$ cat src/rtl/stream_serializer.sv
// Width-down serializer: splits each DataWidth-bit input word into Ratio OutWidth-bit beats.
// Latency 1 cycle from word accept to first beat; input is only ready when idle or on the last beat's handshake.
module stream_serializer #(
  parameter int DataWidth = 16,
  parameter int OutWidth  = 4,
  parameter bit LsbFirst  = 1'b1
) (
  input  logic                 clk_i,
  input  logic                 arst_i,
  input  logic [DataWidth-1:0] din_i,
  input  logic                 din_val_i,
  output logic                 din_rdy_o,
  output logic [OutWidth-1:0]  dout_o,
  output logic                 dout_val_o,
  input  logic                 dout_rdy_i,
  output logic                 dout_last_o,
  output logic                 busy_o
);

  localparam int Ratio = DataWidth / OutWidth;
  localparam int CntW  = (Ratio > 1) ? $clog2(Ratio) : 1;
  localparam logic [CntW-1:0] LastCnt = CntW'(Ratio - 1);

  typedef enum logic {IDLE, SHIFT} state_e;

  state_e               state_q, state_d;
  logic [CntW-1:0]      cnt_q, cnt_d;
  logic [DataWidth-1:0] shift_q, shift_d;
  logic                 last_q, last_d;
  logic                 out_hs, in_hs;

  assign dout_val_o  = (state_q == SHIFT);
  assign busy_o      = (state_q == SHIFT);
  assign dout_last_o = last_q;
  assign dout_o      = LsbFirst ? shift_q[OutWidth-1:0] : shift_q[DataWidth-1 -: OutWidth];

  // Ready may follow dout_rdy_i combinationally so a new word lands on the last beat's handshake.
  assign out_hs    = dout_val_o & dout_rdy_i;
  assign din_rdy_o = (state_q == IDLE) | (out_hs & last_q);
  assign in_hs     = din_val_i & din_rdy_o;

  always_comb begin
    state_d = state_q;
    cnt_d   = cnt_q;
    shift_d = shift_q;
    last_d  = last_q;
    case (state_q)
      IDLE: begin
        if (in_hs) begin
          state_d = SHIFT;
          shift_d = din_i;
          cnt_d   = '0;
          last_d  = 1'b0;
        end
      end
      SHIFT: begin
        if (out_hs) begin
          if (!last_q) begin
            shift_d = LsbFirst ? (shift_q >> OutWidth) : (shift_q << OutWidth);
            cnt_d   = cnt_q + CntW'(1);
            last_d  = (cnt_d == LastCnt);
          end else if (in_hs) begin
            shift_d = din_i;
            cnt_d   = '0;
            last_d  = 1'b0;
          end else begin
            state_d = IDLE;
            cnt_d   = '0;
            last_d  = 1'b0;
          end
        end
      end
      default: state_d = IDLE;
    endcase
  end

  always_ff @(posedge clk_i or posedge arst_i) begin
    if (arst_i) begin
      state_q <= IDLE;
      cnt_q   <= '0;
      shift_q <= '0;
      last_q  <= 1'b0;
    end else begin
      state_q <= state_d;
      cnt_q   <= cnt_d;
      shift_q <= shift_d;
      last_q  <= last_d;
    end
  end

endmodule

$ cat config.mk
export PLATFORM = asap7
export DESIGN_NAME = stream_serializer
export DESIGN_NICKNAME = d
export VERILOG_FILES = /design/src/rtl/stream_serializer.sv
export SDC_FILE = /design/constraint.sdc
export NUM_CORES = 1
export LEC_CHECK = 0
export BUFFER_PORTS_ARGS = -buffer_cell BUFx4_ASAP7_75t_R
export CORE_UTILIZATION = 54
export CORNER = BC
export DETAILED_ROUTE_END_ITERATION = 8
export PLACE_DENSITY = 0.87
export RECOVER_POWER = 50
export SYNTH_ARGS = -nofsm -noshare
export SYNTH_HDL_FRONTEND = slang
export SYNTH_SLANG_ARGS = --single-unit
$ cat constraint.sdc
# times in ps, capacitances in fF
create_clock -name clk_i -period 180 [get_ports clk_i]
set_input_delay 36 -clock clk_i [delete_from_list [all_inputs] [get_ports clk_i]]
set_output_delay 36 -clock clk_i [all_outputs]
set_load 1 [all_outputs]
* Word level (Yosys, flattened, before mapping)
Index checks and enable logic that the tools add are counted.
** Cells by class
- Bitwise operators :: 5
- Equal/unequal tests :: 3
- Multiply operators :: 0
- Order comparisons :: 0
- Multiplexer cells :: 16
- Shifts and indexed selects :: 0
- $add $sub $neg :: 1
- Divide/modulo/power cells :: 0
- Reductions and logical operators :: 1
** Operators with widths (number)
- $mux 16 :: 3
- $pmux 16 s2 :: 1
- $mux 1 :: 6
- $mux 2 :: 3
- $pmux 1 s2 :: 2
- $pmux 2 s2 :: 1
- $and 1x1->1 :: 3
- $add 2x1->2 const B :: 1
- $eq 2x2->1 const B :: 1
- $ne 2x1->1 const B :: 1
- $ne 2x2->1 const B :: 1
- $reduce_and 2->1 :: 1
- $not 1->1 :: 1
- $or 1x1->1 :: 1
** Word-level totals
- Memories kept :: 0
- Memory bits (read-only) :: 0
- Bits in registers :: 20
- Input bits :: 20
- RAM bits :: 0
- Word-level logic and storage cells :: 30
- Bits in latches :: 0
- Output and inout bits :: 8

* Depth between registers and ports, before layout
Gate-level depths: netlist (run 1).
- Depth after elaboration :: 8
- Gate-level depth with buffers :: 5
- Gate-level depth less buffers :: 4

* Worst setup path before layout (run 1)
No wires, ideal clock.
- Path kind :: register to register
- Start point :: register last_q, in the netlist dout_last_o
- End point :: register shift_q[10]
- Path buffers :: 1
- Path slack :: 22.8 ps
- Setup time :: 14.8 ps
- Data required time :: 165.2 ps
- Stages on the path, launching flop included :: 6
- Data arrival time :: 142.3 ps
- Clock period less this slack :: 157.2 ps
- Path through :: DFFASRHQNx1 > INVx6 > AO21x1 > BUFx6f > NAND2x2 > OA222x2
** On the way
- Word-level cells in the longest chain between the ends :: 7
** Ends and longest elaborated chain
- start: declaration :: line 29 : logic last_q, last_d;
- start signal: assignment :: line 87 : last_q <= last_d;
- $and 1x1->1 * :: line 39 : assign din_rdy_o = (state_q == IDLE) | (out_hs & last_q);
- $or 1x1->1 * :: line 39
- via din_rdy_o :: line 12 : output logic din_rdy_o,
- $and 1x1->1 * :: line 40 : assign in_hs = din_val_i & din_rdy_o;
- $mux 16 *
- $mux 16 :: line 58 : if (!last_q) begin
- $mux 16 :: line 57 : if (out_hs) begin
- $pmux 16 s2 * :: line 47 : case (state_q)
- end signal: assignment :: line 86 : shift_q <= shift_d;
- end: declaration :: line 28 : logic [DataWidth-1:0] shift_q, shift_d;
Mark *: on every way through the listed nets, which the timed path passes. The rest lies on a longest branch. The select of a mux whose other input is x is not followed.
A chain may end at the register's enable or synchronous reset.

* Final worst setup path (run 1)
- Start point :: register last_q, in the netlist dout_last_o
- End point :: output port din_rdy_o
** On the way
- Word-level cells in the longest chain between the ends :: 2
** Ends and longest elaborated chain (line)
- $and 1x1->1 :: 39
- $or 1x1->1 :: 39
- end: declaration :: 12
No other way between the ends.

==> results of run 1 <==
-- layout by cell type, fill, tap and decap left out --
cell	n
BUFx4	26
INVx1	22
DFFASRHQNx1	20
TIEHIx1	20
AO32x1	10
OA222x2	7
AO21x1	6
BUFx3	6
AND3x1	5
BUFx2	5
AND2x2	4
AOI221x1	4
OA21x2	2
AO22x1	2
NAND2x1	2
NOR2x1	2
INVx6	1
NOR2x2	1
OR3x2	1
AO21x2	1
NAND2x2	1
INVx2	1
OR2x2	1
AO221x1	1
OA211x2	1
INVx3	1
BUFx4f	1
-- per-layer routing --
layer  part of all wire  track usage
M2                 0.31        0.154
M3                 0.49        0.161
M4                 0.12       0.0231
M5                0.076       0.0383
M6                    0            0
M7                    0            0
-- through the flow --
| stage | power (mW) | utilization | instance area (µm²) |
|---|---|---|---|
| 2_1_floorplan | 0.647 | - | 16.6 |
| 3_3_place_gp | 0.718 | 0.725 | 19.9 |
| 5_1_grt | 0.864 | 0.752 | 20.6 |
| 3_5_place_dp | 0.726 | 0.725 | 19.9 |
| 6_report | 0.837 | 0.752 | 20.6 |
| 4_1_cts | 0.812 | 0.740 | 20.3 |
-- where the power goes --
| part | total (mW) | switching (mW) | internal (mW) |
|---|---|---|---|
| Clock | 0.0811 | 0.0552 | 0.0259 |
| Sequential | 0.321 | 0.0515 | 0.270 |
| Combinational | 0.435 | 0.191 | 0.244 |
-- logic make-up after synthesis --
kind of cell | count (synthesis)
AOI/OAI and AO/OA | 34
buffers and inverters | 33
DFF | 20
and+or+nand+nor | 17
other | 1
-- area by class of cell --
cell class,instances,area share
flip-flops and latches,20,0.368
inverters,24,0.0552
clock buffers,3,0.0106
clock inverters,1,0.00354
well taps,38,0.0537
multi-input cells,51,0.300
repair buffers,35,0.167
tie cells,20,0.0424
-- worst max-delay path, stage by stage, from the launching register on --
cell and delay [ps]:
DFFASRHQNx1 58, INVx6 10, AO21x2 21, BUFx4f 14
-- sequential cells by signal (all words and copies together), names as in the netlist --
signal       flops
cnt_q            2
dout_last_o      1
busy_o           1
shift_q         16
-- worst paths after layout --
check / endpoint / slack [ps] / cells past startpoint
setup / recovery: din_rdy_o / 6 / 3
min in group asynchronous: shift_q[10] / 31 / 2
setup reg to reg: shift_q[6] / 13 / 5
hold reg to reg: shift_q[12] / 46 / 2
max in group asynchronous: cnt_q[1] / 128 / 2
hold / removal: shift_q[12] / 17 / 2
-- what timing repair did --
action / 4_1_cts / 5_1_grt
setup buffers: 1 / 4
pin swaps: 1 / 1
gates resized for setup: 1 / 1
endpoints found under the setup margin: 1 / 1
==> flow_metrics.py, run 1 <==
metrics = {
    "outcome": {
        "outcome": "finished clean",
    },
    "final_layout": {
        "n_fill_cell": 134,
        "drive_gt1_frac": 0.390,
        "ff_latch_area_um2": 7.58,
        "final_cell_count_no_fill": 192,
        "diodes": 0,
        "syn_to_final_growth_pct": 31.0,
        "multiInputGateArea_um2": 6.18,
        "fin_nets": 175,
    },
    "place": {
        "dp_slack_ps": 20.8,
        "gp_congestion": 0.489,
        "dp.cells": 183,
        "portBuffers": 27,
        "hpwl_um": 234,
    },
    "drt": {
        "m2_length_um": 99,
        "drc": 0,
        "firstDrtPassIters": 2,
        "avgViaCountPerCell": 6.41,
        "wl_um": 316,
        "wire_per_inst_um": 1.65,
        "drtAntennaViolNets": 0,
        "dr_wl_m3_um": 155,
        "drt_iter0_drc": 47,
        "wl_m4_um": 37,
        "via_count": 1230,
    },
    "synth": {
        "synth_top_area_frac": 0.482,
        "syn_avg_cell_area_um2": 0.150,
        "synth_comb_area_leader": "compound AO/OA/AOI/OAI gates",
        "ys_seq_area_frac": 0.482,
        "yosysWarnings": 1,
        "synthFlopType": "DFFASRHQNx1",
        "yosys.area_share.adder": 0,
        "yosysUniqueCellTypes": 25,
        "post-synth-top-area-cell": "DFFASRHQNx1",
        "ys_top_cells_by_count": "22 x INVx1, 20 x DFFASRHQNx1, 10 x AO32x1, 7 x AO21x1, 7 x OA222x2",
        "synthSimpleGateAreaFrac": 0.103,
        "synth-xor-area-share": 0,
        "synth.most_common_cell": "INVx1",
        "synth_seq_cells": 20,
        "synth-async-reset-ratio": 1.00,
        "synth_area_leaders": "DFFASRHQNx1 48%, OA222x2 7.8%, AO32x1 7.4%",
        "synthCells": 105,
        "synth_compound_area_frac": 0.289,
        "syn_area_um2": 15.7,
    },
    "global_route": {
        "grt_pass1_wl_um": 511,
        "overflow": 0,
        "grt_max_degree": 21,
        "track_usage": 0.0767,
        "grt_pass1_vias": 1215,
    },
    "timing": {
        "fmax_mhz": 5730,
        "fin_skew_ps": 3.64,
        "setup-tns-final_ps": 0,
        "fin_ws_ps": 5.54,
        "hold_violations": 0,
        "rsz0062_at_grt": "false",
        "slew_violations": 0,
        "period_needed_ps": 174,
        "tightest_slew_ps": 122,
        "slew_headroom": 0.617,
        "period_share": 0.969,
        "setup_viol": 0,
        "whs_ps": 17.1,
    },
    "cts": {
        "clock_latency_ps": 36,
        "holdBufCountCts": 0,
        "clk_pin_slew_ps": 28,
        "cts.sinks": 20,
        "cts_buffer_depth": 2,
        "cts_max_level": 1,
        "root_buffer": "BUFx2",
        "tritoncts": "done",
        "cts_buffers": 3,
    },
    "setup_path": {
        "cp_data_arrival_time_ps": 138,
        "crit_fanout": 6,
        "reg2reg_from": "dout_last_o",
        "startpoint": "dout_last_o",
        "startpoint_type": "flip-flop",
        "path_class": "reg -> out",
        "cp.required_ps": 144,
        "cp-end-kind": "output port",
    },
    "floorplanning": {
        "die_area_um2": 54.7,
        "core_area_um2": 27.4,
        "die_w_um": 7.40,
        "rows": 19,
        "ioPinCount": 28,
        "die_y_um": 7.40,
        "start_util": 0.574,
    },
    "flow_run": {
        "maxCapViolCount": 0,
    },
    "worst_hold_path": {
        "hold_start": "din_i[12]",
        "hold_class": "in -> reg",
    },
    "power": {
        "vdd_drop_max_v": 0.0196,
        "p_leak_nw": 9.55,
        "powerDensity_nw_per_um2": 40600,
    },
}
(Power assumes the default switching activity.)
==> run 2: changes to the inputs <==
--- a/config.mk
+++ b/config.mk
@@ -8,6 +8,7 @@
 export BUFFER_PORTS_ARGS = -buffer_cell BUFx4_ASAP7_75t_R
 export CORE_UTILIZATION = 54
 export CORNER = BC
+export CTS_BUF_LIST = BUFx8_ASAP7_75t_R BUFx16f_ASAP7_75t_R
 export DETAILED_ROUTE_END_ITERATION = 8
 export PLACE_DENSITY = 0.87
 export RECOVER_POWER = 50
==> run 2 against run 1 <==
Sequential cell count is the same. Sequential share of layout area up 0.13 points. Largest cell class unchanged. Critical path type unchanged. Die area is the same.
==> flow_metrics.py, run 2 (synthesis results as in run 1) <==
metrics = {
    "place": {
        "hpwl_um": 234,
        "dp_slack_ps": 20.8,
        "gp_congestion": 0.489,
        "portBuffers": 27,
    },
    "drt": {
        "wl_m4_um": 31,
        "firstDrtPassIters": 4,
        "m2_length_um": 100,
        "dr_wl_m3_um": 157,
        "drt_iter0_drc": 76,
        "wl_um": 314,
        "drtAntennaViolNets": 0,
        "wire_per_inst_um": 1.67,
        "avgViaCountPerCell": 6.47,
        "via_count": 1216,
        "drc": 0,
    },
    "final_layout": {
        "layout_commonest_cell": "BUFx4",
        "n_fill_cell": 133,
        "syn_to_final_growth_pct": 30.6,
        "largest_reg_flops": 16,
        "utilization": 0.749,
        "drive_gt1_frac": 0.373,
        "diodes": 0,
        "fin_nets": 171,
        "reg_top3": "shift_q (16), cnt_q (2)",
        "layout_common_cells": "27 x BUFx4, 22 x INVx1, 20 x DFFASRHQNx1, 20 x TIEHIx1, 10 x AO32x1",
        "top_register": "shift_q",
    },
    "power": {
        "switching_share": 0.338,
        "combPwrFrac": 0.471,
        "p_switching_uw": 292,
        "internal-power_uw": 572,
        "pwr-share-seq": 0.373,
        "power.share.clock": 0.156,
        "powerDensity_nw_per_um2": 42100,
        "p_leak_nw": 9.52,
        "vdd_drop_max_v": 0.0196,
    },
    "floorplanning": {
        "die_y_um": 7.40,
        "start_util": 0.574,
        "ioPinCount": 28,
        "die_area_um2": 54.7,
        "die_w_um": 7.40,
        "core_area_um2": 27.4,
        "rows": 19,
    },
    "timing": {
        "tightest_slew_ps": 121,
        "hold_violations": 0,
        "period_needed_ps": 174,
        "whs_ps": 22.5,
        "setup-tns-final_ps": 0,
        "fmax_mhz": 5730,
        "slew_headroom": 0.621,
        "slew_violations": 0,
        "setup_viol": 0,
        "rsz0062_at_grt": "false",
        "fin_ws_ps": 5.50,
        "period_share": 0.969,
        "fin_skew_ps": 1.26,
    },
    "setup_path": {
        "cp.required_ps": 144,
        "slowest_delay_ps": 54,
        "critPathTopFamily": "flip-flops",
        "startpoint_type": "flip-flop",
        "crit_fanout": 9,
        "path_class": "reg -> out",
        "crit_chain": "INVx6 -> AO21x2 -> BUFx4",
        "critPathBufInv": 2,
        "path_depth": 3,
        "cp_data_arrival_time_ps": 139,
        "cp-end-kind": "output port",
        "critPathSlowestCell": "DFFASRHQNx1",
        "reg2reg_depth": 5,
    },
    "cts": {
        "root_buffer": "BUFx8",
        "clk_pin_slew_ps": 12,
        "clock_latency_ps": 34,
        "tritoncts": "done",
        "holdBufCountCts": 0,
        "cts_buffers": 3,
        "cts.sinks": 20,
        "cts_max_level": 1,
        "cts_buffer_depth": 2,
    },
    "flow_run": {
        "maxCapViolCount": 0,
    },
    "worst_hold_path": {
        "hold_class": "in -> reg",
        "holdPathStages": 2,
    },
    "global_route": {
        "track_usage": 0.0767,
        "overflow": 0,
        "grt_pass1_wl_um": 511,
        "grt_max_degree": 21,
        "grt_pass1_vias": 1223,
    },
    "outcome": {
        "outcome": "finished clean",
    },
}
-- run 2: metrics by stage --
stage	cells	area (µm²)	power [mW]
floorplan	124	16.6	0.647
global placement	183	19.9	0.718
detailed placement	183	19.9	0.726
CTS	188	20.6	0.867
global route	188	20.5	0.892
finish	188	20.5	0.865
-- run 2: worst paths after layout --
kind	slack, ps	to	start
max in group asynchronous	126	cnt_q[1]	arst_i
hold reg to reg	46	shift_q[12]	shift_q[12]
hold / removal	22	shift_q[12]	din_i[12]
min in group asynchronous	35	shift_q[11]	arst_i
setup reg to reg	16	shift_q[9]	dout_last_o
setup / recovery	6	din_rdy_o	dout_last_o
-- run 2: worst register-to-register path, stage delays in order, from the launching register on --
cell         delay, ps
DFFASRHQNx1         54
INVx6               11
AO21x2              21
BUFx2               21
NAND2x2             16
OA222x2             27
-- run 2: layout make-up --
| cell class | count | area [µm²] | share of cell area |
|---|---|---|---|
| clock buffer | 3 | 0.525 | 0.0256 |
| multi-input combinational | 51 | 6.18 | 0.301 |
| clock inverter | 1 | 0.0729 | 0.00355 |
| inverter | 24 | 1.14 | 0.0554 |
| tap | 38 | 1.11 | 0.0539 |
| sequential | 20 | 7.58 | 0.369 |
| timing repair buffer | 31 | 3.06 | 0.149 |
| tie | 20 | 0.875 | 0.0426 |
-- run 2: repair_timing --
item,CTS,global route
setup endpoints to repair,1,0
resized for setup,1,0
setup buffers,1,0
hold endpoints to repair,0,0
-- run 2: power by group through the flow --
stage	combinational, mW	clock, mW	sequential, mW
6_report	0.407	0.135	0.322
5_1_grt	0.426	0.140	0.326
4_1_cts	0.410	0.135	0.322
3_5_place_dp	0.400	0	0.326
3_3_place_gp	0.394	0	0.324
2_1_floorplan	0.326	0	0.322
-- run 2: metal layers --
layer / track usage / vias to the layer above / share of wire
M5: 0.0392 / 0 / 0.080
M2: 0.154 / 651 / 0.32
M6: 0 / 0 / 0
M3: 0.161 / 95 / 0.50
M4: 0.0231 / 26 / 0.099
M7: 0 / - / 0
M1: - / 444 / -
==> run 3: changes to the inputs <==
--- a/config.mk
+++ b/config.mk
@@ -10,6 +10,7 @@
 export CORNER = BC
 export CTS_BUF_LIST = BUFx8_ASAP7_75t_R BUFx16f_ASAP7_75t_R
 export DETAILED_ROUTE_END_ITERATION = 8
+export GPL_TIMING_DRIVEN = 0
 export PLACE_DENSITY = 0.87
 export RECOVER_POWER = 50
 export SYNTH_ARGS = -nofsm -noshare
==> run 3 against run 2 <==
Die area is the same. Global-route usage grew 0.38 points. Via count grew 2.5%. Sequential power is essentially flat. Critical path type unchanged. Non-clock buffer count grew 7. Wire length grew 1.6%. Clock power is essentially flat. Clock-buffer cell count is the same. Fmax shrank 0.65%. Critical endpoint unchanged. Sequential share of layout area shrank 1.1 points. Sequential cell count is the same.
==> flow_metrics.py, run 3 (synthesis results as in run 1) <==
metrics = {
    "worst_hold_path": {
        "hold_class": "in -> reg",
        "hold_start": "dout_rdy_i",
        "hold_path_end": "shift_q[3]",
        "holdPathStages": 2,
    },
    "drt": {
        "avgViaCountPerCell": 6.39,
        "wl_um": 319,
        "wl_m4_um": 33,
        "drc": 0,
        "drt_iter0_drc": 57,
        "dr_wl_m3_um": 163,
        "wire_per_inst_um": 1.64,
        "via_count": 1247,
        "m2_length_um": 100,
        "routed.top_layer": "M5",
        "firstDrtPassIters": 4,
        "drtAntennaViolNets": 0,
    },
    "setup_path": {
        "cp-end-kind": "output port",
        "startpoint_type": "flip-flop",
        "r2r_setup_slack_ps": 12,
        "reg2reg_depth": 6,
        "r2r-end": "shift_q[11]",
        "crit_fanout": 2,
        "reg2reg_from": "dout_last_o",
        "slowest_delay_ps": 54,
        "path_class": "reg -> out",
        "cp_data_arrival_time_ps": 140,
        "cp.required_ps": 144,
        "critPathSlowestCell": "DFFASRHQNx1",
        "startpoint": "dout_last_o",
        "crit_chain": "INVx6 -> AO21x1 -> BUFx6f -> BUFx4f",
    },
    "global_route": {
        "overflow": 0,
        "grt_pass1_vias": 1237,
        "track_usage": 0.0804,
        "grt_max_degree": 21,
        "grt_pass1_wl_um": 542,
    },
    "cts": {
        "clock_latency_ps": 35,
        "cts_buffer_depth": 2,
        "cts.sinks": 20,
        "root_buffer": "BUFx8",
        "cts_max_level": 1,
        "cts_buffers": 3,
        "clk_pin_slew_ps": 12,
        "holdBufCountCts": 0,
        "tritoncts": "done",
    },
    "floorplanning": {
        "rows": 19,
        "ioPinCount": 28,
        "die_area_um2": 54.7,
        "start_util": 0.574,
        "die_y_um": 7.40,
        "core_area_um2": 27.4,
        "die_w_um": 7.40,
    },
    "final_layout": {
        "reg_top3": "shift_q (16), cnt_q (2)",
        "fin_nets": 178,
        "final_cell_count_no_fill": 195,
        "ff_latch_area_um2": 7.58,
        "top_register": "shift_q",
        "layout_common_cells": "25 x BUFx4, 22 x INVx1, 20 x DFFASRHQNx1, 20 x TIEHIx1, 10 x AO32x1",
        "n_fill_cell": 129,
        "final_area_um2": 21.2,
        "multiInputGateArea_um2": 6.17,
        "syn_to_final_growth_pct": 34.7,
        "diodes": 0,
        "largest_reg_flops": 16,
        "layout_commonest_cell": "BUFx4",
        "drive_gt1_frac": 0.395,
    },
    "place": {
        "portBuffers": 26,
        "dpl-instance-area_um2": 20.3,
        "gp_congestion": 0.479,
        "dp.cells": 188,
        "hpwl_um": 241,
    },
    "timing": {
        "slew_violations": 0,
        "period_needed_ps": 176,
        "slew_headroom": 0.623,
        "whs_ps": 16.6,
        "tightest_slew_ps": 121,
        "setup-tns-final_ps": 0,
        "fin_skew_ps": 1.70,
        "setup_viol": 0,
        "fmax_mhz": 5690,
        "period_share": 0.976,
        "rsz0062_at_grt": "false",
        "hold_violations": 0,
    },
    "flow_run": {
        "maxCapViolCount": 0,
    },
    "outcome": {
        "outcome": "finished clean",
    },
    "power": {
        "total_power_uw": 902,
        "powerDensity_nw_per_um2": 42600,
        "vdd_drop_max_v": 0.0243,
        "p_leak_nw": 10.1,
    },
}
-- run 3: cell types whose count changed in the layout (fill, tap and decap cells not counted) --
cell and change:
BUFx3 +3, BUFx2 +3, AO21x2 -1, BUFx4 -2
BUFx6f +1, BUFx4f +2, AO21x1 +1
-- run 3: final cells by class --
cell class,count,share of cell area
Inverter,24,0.0537
Sequential cell,20,0.358
Clock inverter,1,0.00344
Multi-Input combinational cell,51,0.291
Clock buffer,3,0.0248
Timing Repair Buffer,29,0.138
Tap cell,38,0.0523
Tie cell,20,0.0413
Buffer,9,0.0372
-- run 3: worst max-delay path: cells and delay by family, from the launching register on --
family / cells / cell delay (ps)
flops: 1 / 54
buf+inv: 3 / 32
compound gates: 1 / 18
-- run 3: worst max path at each step --
stage	cells after the start	slack, ps	end
detailed placement	5	15	shift_q[5]
floorplan	5	23	shift_q[10]
CTS	7	3	shift_q[9]
global placement	4	16	din_rdy_o
finish	4	4	din_rdy_o
global route	4	3	din_rdy_o
-- run 3: timing repair --
action | CTS | global route
endpoints found under the setup margin | 1 | 4
pin swaps | 0 | 1
resized for setup | 1 | 0
setup buffers | 4 | 0
-- run 3: power by group --
group | internal [mW] | switching [mW]
clock network | 0.0785 | 0.0560
logic | 0.252 | 0.195
registers | 0.271 | 0.0495
-- run 3: routing by layer --
layer  vias to the layer above  track usage
M6                           0            0
M1                         458            -
M3                         100        0.167
M7                           -            0
M2                         661        0.168
M5                           0       0.0392
M4                          28       0.0200
-- run 3: metrics by stage --
stage | setup slack [ps] | utilization
3_3_place_gp | 15.7 | 0.741
2_1_floorplan | 22.8 | -
3_5_place_dp | 15.2 | 0.741
4_1_cts | 2.90 | 0.776
6_report | 4.35 | 0.772
5_1_grt | 2.71 | 0.772
